File: src/rtl/alu_muldiv.sv
// Iterative radix-2 multiply/divide unit with HI/LO result registers (MIPS style).
// Optional macro ALU_MULDIV_DIV_EN adds the restoring divider; otherwise DIV/DIVU are illegal.
module alu_muldiv #(
    parameter int BITS_SIZE = 32,
    parameter int BITS_OP   = 3
) (
    input  logic                 i_clk,
    input  logic                 i_reset,
    input  logic                 i_start,
    input  logic [BITS_OP-1:0]   i_op,
    input  logic [BITS_SIZE-1:0] i_data_a,
    input  logic [BITS_SIZE-1:0] i_data_b,
    output logic                 o_busy,
    output logic                 o_done,
    output logic [BITS_SIZE-1:0] o_hi,
    output logic [BITS_SIZE-1:0] o_lo,
    output logic                 o_div_zero
);

    localparam int N  = BITS_SIZE;
    localparam int CW = $clog2(BITS_SIZE) + 1;
    localparam logic [CW-1:0] LAST_STEP = CW'(N - 1);

    localparam logic [BITS_OP-1:0] OP_MULT  = BITS_OP'(0);
    localparam logic [BITS_OP-1:0] OP_MULTU = BITS_OP'(1);
    localparam logic [BITS_OP-1:0] OP_MTHI  = BITS_OP'(4);
    localparam logic [BITS_OP-1:0] OP_MTLO  = BITS_OP'(5);
`ifdef ALU_MULDIV_DIV_EN
    localparam logic [BITS_OP-1:0] OP_DIV   = BITS_OP'(2);
    localparam logic [BITS_OP-1:0] OP_DIVU  = BITS_OP'(3);
`endif

    typedef enum logic [1:0] {ST_IDLE, ST_CALC, ST_FIX} state_t;

    state_t          r_state;
    logic            r_busy;
    logic            r_done;
    logic [N-1:0]    r_hi;
    logic [N-1:0]    r_lo;
    logic [CW-1:0]   r_cnt;
    logic [N:0]      r_rem;
    logic [N-1:0]    r_quo;
    logic [N-1:0]    r_mcand;
    logic            r_negRes;

    logic            w_isMul;
    logic            w_isDiv;
    logic            w_signedOp;
    logic            w_negA;
    logic            w_negB;
    logic [N-1:0]    w_magA;
    logic [N-1:0]    w_magB;
    logic [N:0]      w_mulSum;
    logic [2*N-1:0]  w_prod;
    logic [2*N-1:0]  w_prodFix;

    assign w_isMul = (i_op == OP_MULT) || (i_op == OP_MULTU);
`ifdef ALU_MULDIV_DIV_EN
    assign w_isDiv    = (i_op == OP_DIV) || (i_op == OP_DIVU);
    assign w_signedOp = (i_op == OP_MULT) || (i_op == OP_DIV);
`else
    assign w_isDiv    = 1'b0;
    assign w_signedOp = (i_op == OP_MULT);
`endif

    // Iteration always runs on magnitudes; signs are restored in FIX.
    assign w_negA = w_signedOp & i_data_a[N-1];
    assign w_negB = w_signedOp & i_data_b[N-1];
    assign w_magA = w_negA ? (-i_data_a) : i_data_a;
    assign w_magB = w_negB ? (-i_data_b) : i_data_b;

    assign w_mulSum  = r_rem + ({1'b0, r_mcand} & {(N+1){r_quo[0]}});
    assign w_prod    = {r_rem[N-1:0], r_quo};
    assign w_prodFix = r_negRes ? (-w_prod) : w_prod;

`ifdef ALU_MULDIV_DIV_EN
    logic            r_isDiv;
    logic            r_negRem;
    logic            r_bZero;
    logic            r_divZero;
    logic [N-1:0]    r_a;
    logic [N:0]      w_divShift;
    logic [N:0]      w_divDiff;
    logic            w_divNeg;
    logic [N-1:0]    w_quoFix;
    logic [N-1:0]    w_remFix;

    assign w_divShift = {r_rem[N-1:0], r_quo[N-1]};
    assign w_divDiff  = w_divShift - {1'b0, r_mcand};
    assign w_divNeg   = w_divDiff[N];
    assign w_quoFix   = r_negRes ? (-r_quo) : r_quo;
    assign w_remFix   = r_negRem ? (-r_rem[N-1:0]) : r_rem[N-1:0];
    assign o_div_zero = r_divZero;
`else
    assign o_div_zero = 1'b0;
`endif

    always_ff @(posedge i_clk) begin
        if (i_reset) begin
            r_state  <= ST_IDLE;
            r_busy   <= 1'b0;
            r_done   <= 1'b0;
            r_hi     <= '0;
            r_lo     <= '0;
            r_cnt    <= '0;
            r_rem    <= '0;
            r_quo    <= '0;
            r_mcand  <= '0;
            r_negRes <= 1'b0;
`ifdef ALU_MULDIV_DIV_EN
            r_isDiv   <= 1'b0;
            r_negRem  <= 1'b0;
            r_bZero   <= 1'b0;
            r_divZero <= 1'b0;
            r_a       <= '0;
`endif
        end else begin
            r_done <= 1'b0;
            case (r_state)
                ST_IDLE: begin
                    if (i_start) begin
`ifdef ALU_MULDIV_DIV_EN
                        r_divZero <= 1'b0;
`endif
                        if (w_isMul || w_isDiv) begin
                            r_state  <= ST_CALC;
                            r_busy   <= 1'b1;
                            r_cnt    <= '0;
                            r_rem    <= '0;
                            r_negRes <= w_negA ^ w_negB;
                            // Multiply shifts the multiplier out of r_quo; divide shifts the dividend.
                            r_quo    <= w_isMul ? w_magB : w_magA;
                            r_mcand  <= w_isMul ? w_magA : w_magB;
`ifdef ALU_MULDIV_DIV_EN
                            r_isDiv  <= w_isDiv;
                            r_negRem <= w_negA;
                            r_bZero  <= (i_data_b == '0);
                            r_a      <= i_data_a;
`endif
                        end else if (i_op == OP_MTHI) begin
                            r_hi   <= i_data_a;
                            r_done <= 1'b1;
                        end else if (i_op == OP_MTLO) begin
                            r_lo   <= i_data_a;
                            r_done <= 1'b1;
                        end else begin
                            r_done <= 1'b1;
                        end
                    end
                end
                ST_CALC: begin
                    r_cnt <= r_cnt + 1'b1;
                    if (r_cnt == LAST_STEP) begin
                        r_state <= ST_FIX;
                    end
`ifdef ALU_MULDIV_DIV_EN
                    if (r_isDiv) begin
                        r_rem <= w_divNeg ? w_divShift : w_divDiff;
                        r_quo <= {r_quo[N-2:0], ~w_divNeg};
                    end else
`endif
                    begin
                        r_rem <= {1'b0, w_mulSum[N:1]};
                        r_quo <= {w_mulSum[0], r_quo[N-1:1]};
                    end
                end
                ST_FIX: begin
                    r_state <= ST_IDLE;
                    r_busy  <= 1'b0;
                    r_done  <= 1'b1;
                    r_cnt   <= '0;
`ifdef ALU_MULDIV_DIV_EN
                    if (r_isDiv) begin
                        if (r_bZero) begin
                            r_hi      <= r_a;
                            r_lo      <= '1;
                            r_divZero <= 1'b1;
                        end else begin
                            r_hi <= w_remFix;
                            r_lo <= w_quoFix;
                        end
                    end else
`endif
                    begin
                        r_hi <= w_prodFix[2*N-1:N];
                        r_lo <= w_prodFix[N-1:0];
                    end
                end
                default: begin
                    r_state <= ST_IDLE;
                    r_busy  <= 1'b0;
                end
            endcase
        end
    end

    assign o_busy = r_busy;
    assign o_done = r_done;
    assign o_hi   = r_hi;
    assign o_lo   = r_lo;

endmodule

File: config.mk
export PLATFORM = asap7
export DESIGN_NAME = alu_muldiv
export DESIGN_NICKNAME = d
export VERILOG_FILES = /design/src/rtl/alu_muldiv.sv
export SDC_FILE = /design/constraint.sdc
export NUM_CORES = 1
export LEC_CHECK = 0
export BUFFER_PORTS_ARGS = -buffer_cell BUFx2_ASAP7_75t_R
export CAP_MARGIN = 30
export CORE_ASPECT_RATIO = 1.5
export CORE_MARGIN = 2.5
export CORE_UTILIZATION = 55
export CORNER = TC
export CTS_BUF_LIST = BUFx2_ASAP7_75t_R BUFx4_ASAP7_75t_R BUFx8_ASAP7_75t_R
export DETAILED_ROUTE_END_ITERATION = 12
export GPL_TIMING_DRIVEN = 0
export PLACE_DENSITY = 0.74
export RECOVER_POWER = 50
export SETUP_SLACK_MARGIN = 30.0
export SLEW_MARGIN = 15
export SYNTH_ARGS = -nofsm -noshare
export SYNTH_HDL_FRONTEND = slang
export SYNTH_SLANG_ARGS = --single-unit
export TNS_END_PERCENT = 5
File: constraint.sdc
# times in ps, capacitances in fF
create_clock -name i_clk -period 1480 [get_ports i_clk]
set_input_delay 0 -clock i_clk [delete_from_list [all_inputs] [get_ports i_clk]]
set_output_delay 0 -clock i_clk [all_outputs]
set_load 10 [all_outputs]
==> results of run 1 <==
synthesized netlist by cell type, types with 6 or more instances:
| cell | count |
|---|---|
| AND4x1 | 61 |
| BUFx2 | 140 |
| OR4x1 | 23 |
| OA21x2 | 142 |
| OR5x1 | 6 |
| XOR2x2 | 47 |
| OR3x1 | 90 |
| AOI211x1 | 24 |
| OA31x2 | 6 |
| AO32x1 | 25 |
| AND2x2 | 92 |
| AO221x1 | 13 |
| OAI21x1 | 44 |
| AOI21x1 | 34 |
| INVx1 | 107 |
| AND3x1 | 57 |
| OA211x2 | 87 |
| OAI22x1 | 28 |
| XNOR2x2 | 97 |
| NAND2x1 | 74 |
| OR2x2 | 39 |
| AO21x1 | 133 |
| NOR2x1 | 72 |
| AOI221x1 | 6 |
| AND5x1 | 13 |
| DFFHQNx1 | 171 |
path summary, 6_finish.rpt:
path | start | endpoint | slack [ps] | cells after the start
worst max register to register | r_quo[0] | r_rem[29] | 911 | 14
worst max-delay path | r_quo[0] | r_rem[29] | 911 | 14
worst min register to register | o_lo[12] | o_lo[12] | 59 | 1
worst min-delay path | i_data_b[5] | r_quo[5] | 2 | 4
area by class of cell:
cell class | instances | area, µm²
Tap cell | 172 | 5.02
Sequential cell | 171 | 49.9
Buffer | 142 | 10.4
Timing Repair Buffer | 212 | 15.5
Tie cell | 1 | 0.0437
Fill cell | 2053 | 134
Multi-Input combinational cell | 1246 | 138
Clock buffer | 18 | 3.05
Inverter | 107 | 4.68
Clock inverter | 14 | 2.00
registers in the layout (all words and copies together) (netlist names):
signal,cells
r_quo,32
o_hi,32
r_negRes,1
r_cnt,6
r_rem,32
o_busy,1
r_mcand,32
o_lo,32
o_done,1
r_state,2
power by group:
group	switching, mW	internal [mW]
Clock	0.0589	0.0450
Combinational	0.0453	0.0342
Sequential	0.00532	0.143
logic make-up after synthesis:
family	Yosys count	share of synthesized area [%]
compound gates	560	31.8
simple gates	535	24.3
buf+inv	249	7.43
flops	171	24.6
xor+xnor	145	11.5
fa+ha+maj	6	0.425
other cells	1	0.0216
repair_timing:
action                    in CTS  in global routing
hold endpoints to repair      86                  0
resized for setup              0                  0
hold buffers                  78                  0
through the flow:
stage,instance area [µm²],utilization (%),hold WS (ps),power [mW],setup WS [ps]
final,228,63.0,1.85,0.332,911
after global routing,228,63.0,0.233,0.337,898
after CTS,228,63.0,0.159,0.330,918
after detailed placement,217,60.0,39.7,0.228,917
after global placement,217,60.0,39.3,0.228,924
after floorplan,203,-,15.2,0.210,987
metal layers:
layer  global-route usage (%)  vias to the layer above
M1                          -                     6424
M2                       23.8                     9711
M3                       28.9                     1363
M4                       3.37                      205
M5                       3.77                        6
M6                          0                        2
M7                          0                        -
tightest hold or removal path: stages:
cell and delay (ps):
BUFx2 16, XOR2x2 26, OA21x2 22, OA21x2 22
==> impl_metrics.json, run 1 <==
{
  "worstSkewPairLatency_ps": 69,
  "clk_transition_reported_paths_ps": 22,
  "vias_per_cell": 8.50,
  "worst_setup_path_end_kind": "flop",
  "detail_route.wirelength.m2_mm": 1.98,
  "power_density_nw_per_um2": 1450,
  "io-pin-count": 137,
  "floorplan.die_area_um2": 589,
  "largest_area_contributor_in_the_synthesized_netlist": "DFFHQNx1",
  "ir_drop_mv": 0.699,
  "mostFrequentLayoutCell": "BUFx2",
  "worst_path_max_delay_cell": "DFFHQNx1",
  "startpoint_type": "flop",
  "numCtsBuffers": 17,
  "hpwl_mm": 5.15,
  "detail_route.first_pass.iterations": 4,
  "setup_tns_ps": 0,
  "async_reset_ff_share_pct": 0,
  "height_of_the_die_um": 28.5,
  "layout_worst_path_cycle_share_pct": 38.5,
  "wl_m4_um": 704,
  "routed-via-count": 17700,
  "proportion_of_layout_cells_with_a_drive_suffix_above_1_pct": 47.9,
  "synth_area_leaders": "DFFHQNx1 25%, XNOR2x2 7.7%, OA21x2 7.2%",
  "global_route_wire_length_before_repair_mm": 9.23,
  "yosys_register_bits": 171,
  "final-hold-violation-count": 0,
  "slew_headroom_pct": 65.5,
  "synth_top_area_share_pct": 24.6,
  "netlist_area_um2": 203,
  "floorplan.initialDensity_pct": 55.9,
  "crit_required_ps": 1536,
  "setup_bufs_post_cts": 0,
  "drv_cap": 0,
  "setup_repair_after_global_routing_missed_its_margin": "no",
  "highest_clock_rate_ghz": 1.76,
  "synth.yosys.seq_area_share_pct": 24.6,
  "final_antenna_net_count": 0,
  "drt-wirelength-per-cell_um": 3.07,
  "horizontal_extent_of_the_die_um": 20.7,
  "cp.buffers_inverters": 4,
  "placed_cells": 1973,
  "final_nets": 1969,
  "type_of_the_worst_setup_path": "reg2reg",
  "cp_max_fo": 10,
  "post_synthesis_cell_type_count": 39,
  "data_arrival_time_of_the_critical_path_ps": 625,
  "avgSynthCellArea_um2": 0.122,
  "layout_common_cells": "353 x BUFx2, 171 x DFFHQNx1, 142 x OA21x2",
  "io_buffer_count": 134,
  "syn2layout_area_growth_pct": 12.6,
  "floorplan.rows": 86,
  "holdCritPathClass": "in2reg",
  "root_buffer_cell": "BUFx8",
  "crit_path_cell_trace": "BUFx2 -> BUFx2 -> BUFx2 -> BUFx2 -> NOR2x1 -> FAx1 -> AO21x1 -> AO221x1 -> AND3x1 -> OA21x2 -> OAI21x1 -> AO21x1 -> AND4x1 -> OA31x2",
  "tritoncts": "done",
  "number_of_max_slew_violations_in_the_final_report": 0,
  "grt_usage_pct": 12.5,
  "critical_path.max_stage_delay_ps": 49,
  "grt_max_degree": 17,
  "status": "finished clean",
  "syn-instance-count": 1667,
  "top_layer": "M7",
  "clkSinkCount": 171,
  "slew_at_the_pin_closest_to_its_max_slew_limit_ps": 110,
  "finalClockSkew_ps": 6.11,
  "crit_path_frequent_cell": "BUFx2",
  "number_of_global_route_vias_before_repair": 15600,
  "htreeDepth": 4,
  "grt_remaining_overflow": 0,
  "synth.net_count": 1738,
  "post-route-min-period_ps": 569,
  "place_congestion": 0.653,
  "setup_viol": 0,
  "yosys_warnings": 1,
  "clk_buf_depth": 2,
  "detailroute.wirelength.m3_mm": 3.44,
  "p_leak_nw": 232,
  "layout.cells.non_filler": 2083,
  "detail_route.iter0.violations": 392,
  "timing.critical_path.max_delay_family": "compound AO/OA/AOI/OAI gates",
  "synth_flop_cell": "DFFHQNx1",
  "finalWirelength_mm": 6.40,
  "post-route-drc-count": 0,
  "antennaDiodeCount": 0,
  "core_region_area_um2": 362
}
(Power assumes the default switching activity.)
==> run 2, diff against run 1 <==
==> constraint.sdc (replaced) <==
# times in ps, capacitances in fF
create_clock -name i_clk -period 570 [get_ports i_clk]
set_input_delay 0 -clock i_clk [delete_from_list [all_inputs] [get_ports i_clk]]
set_output_delay 0 -clock i_clk [all_outputs]
set_load 10 [all_outputs]
==> impl_metrics.json, run 2 (synthesis gave the netlist of run 1 again) <==
{
  "crit_path_frequent_cell": "BUFx3",
  "end_of_the_worst_hold_path": "r_quo[5]",
  "clockPowerShare_pct": 31.2,
  "global_route_wire_length_before_repair_mm": 9.23,
  "antennaDiodeCount": 0,
  "hold_ws_ps": 1.57,
  "setup_viol": 0,
  "switching_share_pct": 32.9,
  "highest_clock_rate_ghz": 1.89,
  "clkSinkCount": 171,
  "cp.buffers_inverters": 4,
  "critical_path.max_stage_delay_ps": 49,
  "horizontal_extent_of_the_die_um": 20.7,
  "clk_transition_reported_paths_ps": 22,
  "io-pin-count": 137,
  "cp_max_fo": 10,
  "layout_common_cells": "350 x BUFx2, 171 x DFFHQNx1, 142 x OA21x2",
  "slew_headroom_pct": 64.7,
  "root_buffer_cell": "BUFx8",
  "power.net_switching_mw": 0.283,
  "core_region_area_um2": 362,
  "ir_drop_mv": 1.81,
  "htreeDepth": 4,
  "timing.critical_path.max_delay_family": "compound AO/OA/AOI/OAI gates",
  "clk_buf_depth": 2,
  "rr_startpoint": "r_quo[0]",
  "critical_path.reg2reg.endpoint": "r_rem[29]",
  "slew_at_the_pin_closest_to_its_max_slew_limit_ps": 113,
  "postLayoutCellArea_um2": 228,
  "placedInstanceArea_um2": 217,
  "height_of_the_die_um": 28.5,
  "startpoint_type": "flop",
  "total_power_mw": 0.860,
  "pwr-share-seq_pct": 44.7,
  "routed-via-count": 17800,
  "ff2ff_path_depth": 14,
  "comb_power_share_pct": 24.1,
  "detail_route.first_pass.iterations": 7,
  "status": "finished clean",
  "worstSkewPairLatency_ps": 69,
  "p_int_mw": 0.577,
  "crit_required_ps": 626,
  "detail_route.iter0.violations": 429,
  "layout.cells.non_filler": 2086,
  "type_of_the_worst_setup_path": "reg2reg",
  "timing.critical_path.from": "r_quo[0]",
  "syn2layout_area_growth_pct": 12.8,
  "min-delay-start": "i_data_b[5]",
  "worst_setup_path_end_kind": "flop",
  "layout_worst_path_cycle_share_pct": 92.6,
  "floorplan.die_area_um2": 589,
  "number_of_global_route_vias_before_repair": 15600,
  "grt_usage_pct": 12.5,
  "drt-wirelength-per-cell_um": 3.07,
  "floorplan.initialDensity_pct": 55.9,
  "final_nets": 1972,
  "hpwl_mm": 5.15,
  "power_density_nw_per_um2": 3770,
  "final_antenna_net_count": 0,
  "setup_repair_after_global_routing_missed_its_margin": "no",
  "final-hold-violation-count": 0,
  "tritoncts": "done",
  "post-route-min-period_ps": 528,
  "p_leak_nw": 233,
  "data_arrival_time_of_the_critical_path_ps": 584,
  "post-route-drc-count": 0,
  "setup_tns_ps": 0,
  "fillers": 2053,
  "mostFrequentLayoutCell": "BUFx2",
  "numCtsBuffers": 17,
  "number_of_max_slew_violations_in_the_final_report": 0,
  "finalClockSkew_ps": 5.45,
  "io_buffer_count": 134,
  "crit_path_cell_trace": "BUFx2 -> BUFx3 -> BUFx3 -> BUFx4f -> NOR2x1 -> FAx1 -> AO21x1 -> AO221x1 -> AND3x1 -> OA21x2 -> OAI21x1 -> AO21x2 -> AND4x1 -> OA31x2",
  "ff2ff_setup_slack_ps": 42,
  "drv_cap": 0,
  "proportion_of_layout_cells_with_a_drive_suffix_above_1_pct": 48.1,
  "finalWirelength_mm": 6.40,
  "grt_max_degree": 17,
  "worst_path_max_delay_cell": "DFFHQNx1",
  "grt_remaining_overflow": 0,
  "floorplan.rows": 86,
  "hold_path_depth": 4,
  "place_congestion": 0.653,
  "holdCritPathClass": "in2reg",
  "vias_per_cell": 8.51,
  "placed_cells": 1973
}
## run 2: cell types whose count changed in the layout (fill, tap and decap cells not counted), sizes merged
cell / change
BUF: +3
## run 2: cell type report
cell class | count | area [µm²] | area share, %
inverters | 107 | 4.68 | 2.05
clock inverters | 14 | 2.00 | 0.874
plain buffers | 142 | 10.5 | 4.58
flip-flops and latches | 171 | 49.9 | 21.8
clock buffers | 18 | 3.05 | 1.33
tie cells | 1 | 0.0437 | 0.0191
multi-input cells | 1246 | 138 | 60.2
well taps | 172 | 5.02 | 2.20
repair buffers | 215 | 15.7 | 6.88
## run 2: what timing repair did
action / 4_1_cts / 5_1_grt
pin swaps: 1 / 2
setup endpoints to repair: 4 / 2
hold buffers: 78 / 0
gates resized for setup: 3 / 2
endpoints found under the hold margin: 86 / 0
setup buffers: 0 / 3
## run 2: power groups by stage
stage	clock network, mW	registers [mW]	logic, mW
finish	0.268	0.385	0.207
global route	0.277	0.385	0.212
CTS	0.268	0.385	0.204
detailed placement	0	0.399	0.194
global placement	0	0.398	0.193
floorplan	0	0.396	0.150
## run 2: how the worst max path moves through the flow
stage | to | slack, ps | depth (start not counted)
global placement | r_rem[29] | 14 | 14
global route | r_rem[29] | 32 | 14
CTS | r_rem[29] | 36 | 14
finish | r_rem[29] | 42 | 14
detailed placement | r_rem[29] | 7 | 14
floorplan | r_rem[29] | 77 | 14
## run 2: tightest hold or removal path: cells and delay by family
family	cells	cell delay (ps)
compound gates	2	44
buf+inv	1	16
xor+xnor	1	26
## run 2: through the flow
step	worst slack (ps)	util, %
6_report	42.0	63.0
5_1_grt	32.2	63.0
4_1_cts	36.3	63.0
3_5_place_dp	6.89	60.0
3_3_place_gp	14.0	60.0
2_1_floorplan	77.2	-
## run 2: per-layer routing
layer	GRT usage (%)	vias to the layer above	wire length (µm)
M6	0	0	1
M5	3.72	4	271
M7	0	-	0
M4	3.35	220	726
M3	28.9	1403	3440
M2	23.8	9693	1960
M1	-	6430	-
==> run 3, diff against run 2 <==
--- a/config.mk
+++ b/config.mk
@@ -11,7 +11,6 @@
 export CORE_MARGIN = 2.5
 export CORE_UTILIZATION = 55
 export CORNER = TC
-export CTS_BUF_LIST = BUFx2_ASAP7_75t_R BUFx4_ASAP7_75t_R BUFx8_ASAP7_75t_R
 export DETAILED_ROUTE_END_ITERATION = 12
 export GPL_TIMING_DRIVEN = 0
 export PLACE_DENSITY = 0.74
==> impl_metrics.json, run 3 (synthesis gave the netlist of run 1 again) <==
{
  "io_buffer_count": 134,
  "cp_max_fo": 10,
  "rr_startpoint": "r_quo[0]",
  "core_region_area_um2": 362,
  "io-pin-count": 137,
  "ff2ff_path_depth": 14,
  "end_of_the_worst_hold_path": "r_mcand[11]",
  "numCtsBuffers": 17,
  "timing.critical_path.max_delay_family": "compound AO/OA/AOI/OAI gates",
  "total_power_mw": 1.08,
  "min-delay-start": "i_data_a[11]",
  "grt_max_degree": 17,
  "seq_area_um2": 49.9,
  "final_antenna_net_count": 0,
  "crit_path_cell_trace": "BUFx2 -> BUFx3 -> BUFx3 -> BUFx4f -> NOR2x1 -> FAx1 -> AO21x1 -> AO221x1 -> AND3x1 -> OA21x2 -> OAI21x1 -> AO21x2 -> AND4x1 -> OA31x2",
  "floorplan.die_area_um2": 589,
  "tritoncts": "done",
  "number_of_global_route_vias_before_repair": 16100,
  "ir_drop_mv": 3.15,
  "layout_common_cells": "420 x BUFx2, 171 x DFFHQNx1, 142 x OA21x2",
  "finalClockSkew_ps": 7.95,
  "floorplan.initialDensity_pct": 55.9,
  "routed-via-count": 18300,
  "hold_path_depth": 5,
  "slew_at_the_pin_closest_to_its_max_slew_limit_ps": 111,
  "mostFrequentLayoutCell": "BUFx2",
  "cp.buffers_inverters": 4,
  "p_leak_nw": 246,
  "layout_worst_path_cycle_share_pct": 93.7,
  "power_density_nw_per_um2": 4550,
  "htreeDepth": 4,
  "worst_setup_path_end_kind": "flop",
  "floorplan.rows": 86,
  "horizontal_extent_of_the_die_um": 20.7,
  "post-route-min-period_ps": 534,
  "holdCritPathClass": "in2reg",
  "proportion_of_layout_cells_with_a_drive_suffix_above_1_pct": 49.9,
  "worstSkewPairLatency_ps": 83,
  "clk_transition_reported_paths_ps": 14,
  "number_of_max_slew_violations_in_the_final_report": 0,
  "critical_path.reg2reg.endpoint": "r_rem[29]",
  "ff2ff_setup_slack_ps": 36,
  "syn2layout_area_growth_pct": 17.3,
  "multi_input_comb_area_um2": 138,
  "crit_path_frequent_cell": "BUFx3",
  "type_of_the_worst_setup_path": "reg2reg",
  "vias_per_cell": 8.49,
  "slew_headroom_pct": 65.2,
  "setup_repair_after_global_routing_missed_its_margin": "no",
  "fin_ws_ps": 35.9,
  "data_arrival_time_of_the_critical_path_ps": 600,
  "height_of_the_die_um": 28.5,
  "detail_route.first_pass.iterations": 4,
  "final_nets": 2041,
  "startpoint_type": "flop",
  "final_util_pct": 65.6,
  "worst_path_max_delay_cell": "DFFHQNx1",
  "root_buffer_cell": "BUFx8",
  "finalWirelength_mm": 6.62,
  "status": "finished clean",
  "fillers": 1971,
  "drv_cap": 0,
  "post-route-drc-count": 0,
  "grt_usage_pct": 12.9,
  "highest_clock_rate_ghz": 1.87,
  "dp_slack_ps": 6.89,
  "setup_viol": 0,
  "postLayoutCellArea_um2": 238,
  "placedInstanceArea_um2": 217,
  "grt_remaining_overflow": 0,
  "clk_buf_depth": 2,
  "clkSinkCount": 171,
  "detail_route.iter0.violations": 467,
  "crit_required_ps": 636,
  "setup_tns_ps": 0,
  "hpwl_mm": 5.15,
  "place_congestion": 0.653,
  "drt-wirelength-per-cell_um": 3.07,
  "final-hold-violation-count": 0,
  "global_route_wire_length_before_repair_mm": 9.50,
  "antennaDiodeCount": 0,
  "critical_path.max_stage_delay_ps": 48
}
-- run 3: cell count changes in the layout (fill, tap and decap cells not counted), moves of 5 or more --
cell     previous run  this run
BUFx2             350       420
BUFx16f             0        16
BUFx8              17         1
INVx4               5         0
BUFx24              0         5
-- run 3: worst max path at each step --
stage               slack (ps)  cells past startpoint      from         to
detailed placement           7                     14  r_quo[0]  r_rem[29]
finish                      36                     14  r_quo[0]  r_rem[29]
floorplan                   77                     14  r_quo[0]  r_rem[29]
CTS                         34                     14  r_quo[0]  r_rem[29]
global placement            14                     14  r_quo[0]  r_rem[29]
global route                28                     14  r_quo[0]  r_rem[29]
-- run 3: area by class of cell --
cell class,count,area share [%]
sequential,171,21.0
clock inverter,8,0.632
clock buffer,24,3.27
tie,1,0.0184
tap,172,2.11
inverter,107,1.97
timing repair buffer,284,8.72
multi-input combinational,1246,57.9
buffer,142,4.40
-- run 3: metal layers --
layer,up-vias,part of all wire [%],GRT usage [%],wire length [µm]
M7,-,0,0,0
M3,1520,54,30.0,3570
M2,9969,30,24.1,2000
M4,241,11,3.56,742
M5,2,4.6,4.00,307
M6,0,0.076,0,5
M1,6568,-,-,-
-- run 3: power breakdown --
part           internal [mW]  switching (mW)  leakage, nW  total (mW)
logic                 0.0952           0.121          195       0.216
clock network          0.304           0.174         13.5       0.478
registers              0.374          0.0139         37.8       0.388
total                  0.773           0.309          246        1.08
-- run 3: worst register-to-register path, delay by kind of cell, from the launching register on --
| family | cells | stage delay [ps] |
|---|---|---|
| AO/OA/AOI/OAI | 6 | 203 |
| buffers and inverters | 4 | 144 |
| AND/OR/NAND/NOR | 3 | 85 |
| flip-flops | 1 | 48 |
| adder cells (fa/ha/maj) | 1 | 40 |
-- run 3: through the flow --
| step | hold slack [ps] | std cells |
|---|---|---|
| after floorplan | 15.2 | 1667 |
| after global placement | 39.3 | 1973 |
| after detailed placement | 39.7 | 1973 |
| after CTS | 0.0805 | 2153 |
| after global routing | 1.37 | 2155 |
| final | 1.71 | 2155 |
-- run 3: repair_timing --
action | in CTS | in global routing
gates resized for setup | 3 | 2
pin swaps | 1 | 2
hold buffers | 148 | 0
endpoints found under the hold margin | 126 | 0
setup buffers | 0 | 2
endpoints found under the setup margin | 6 | 3
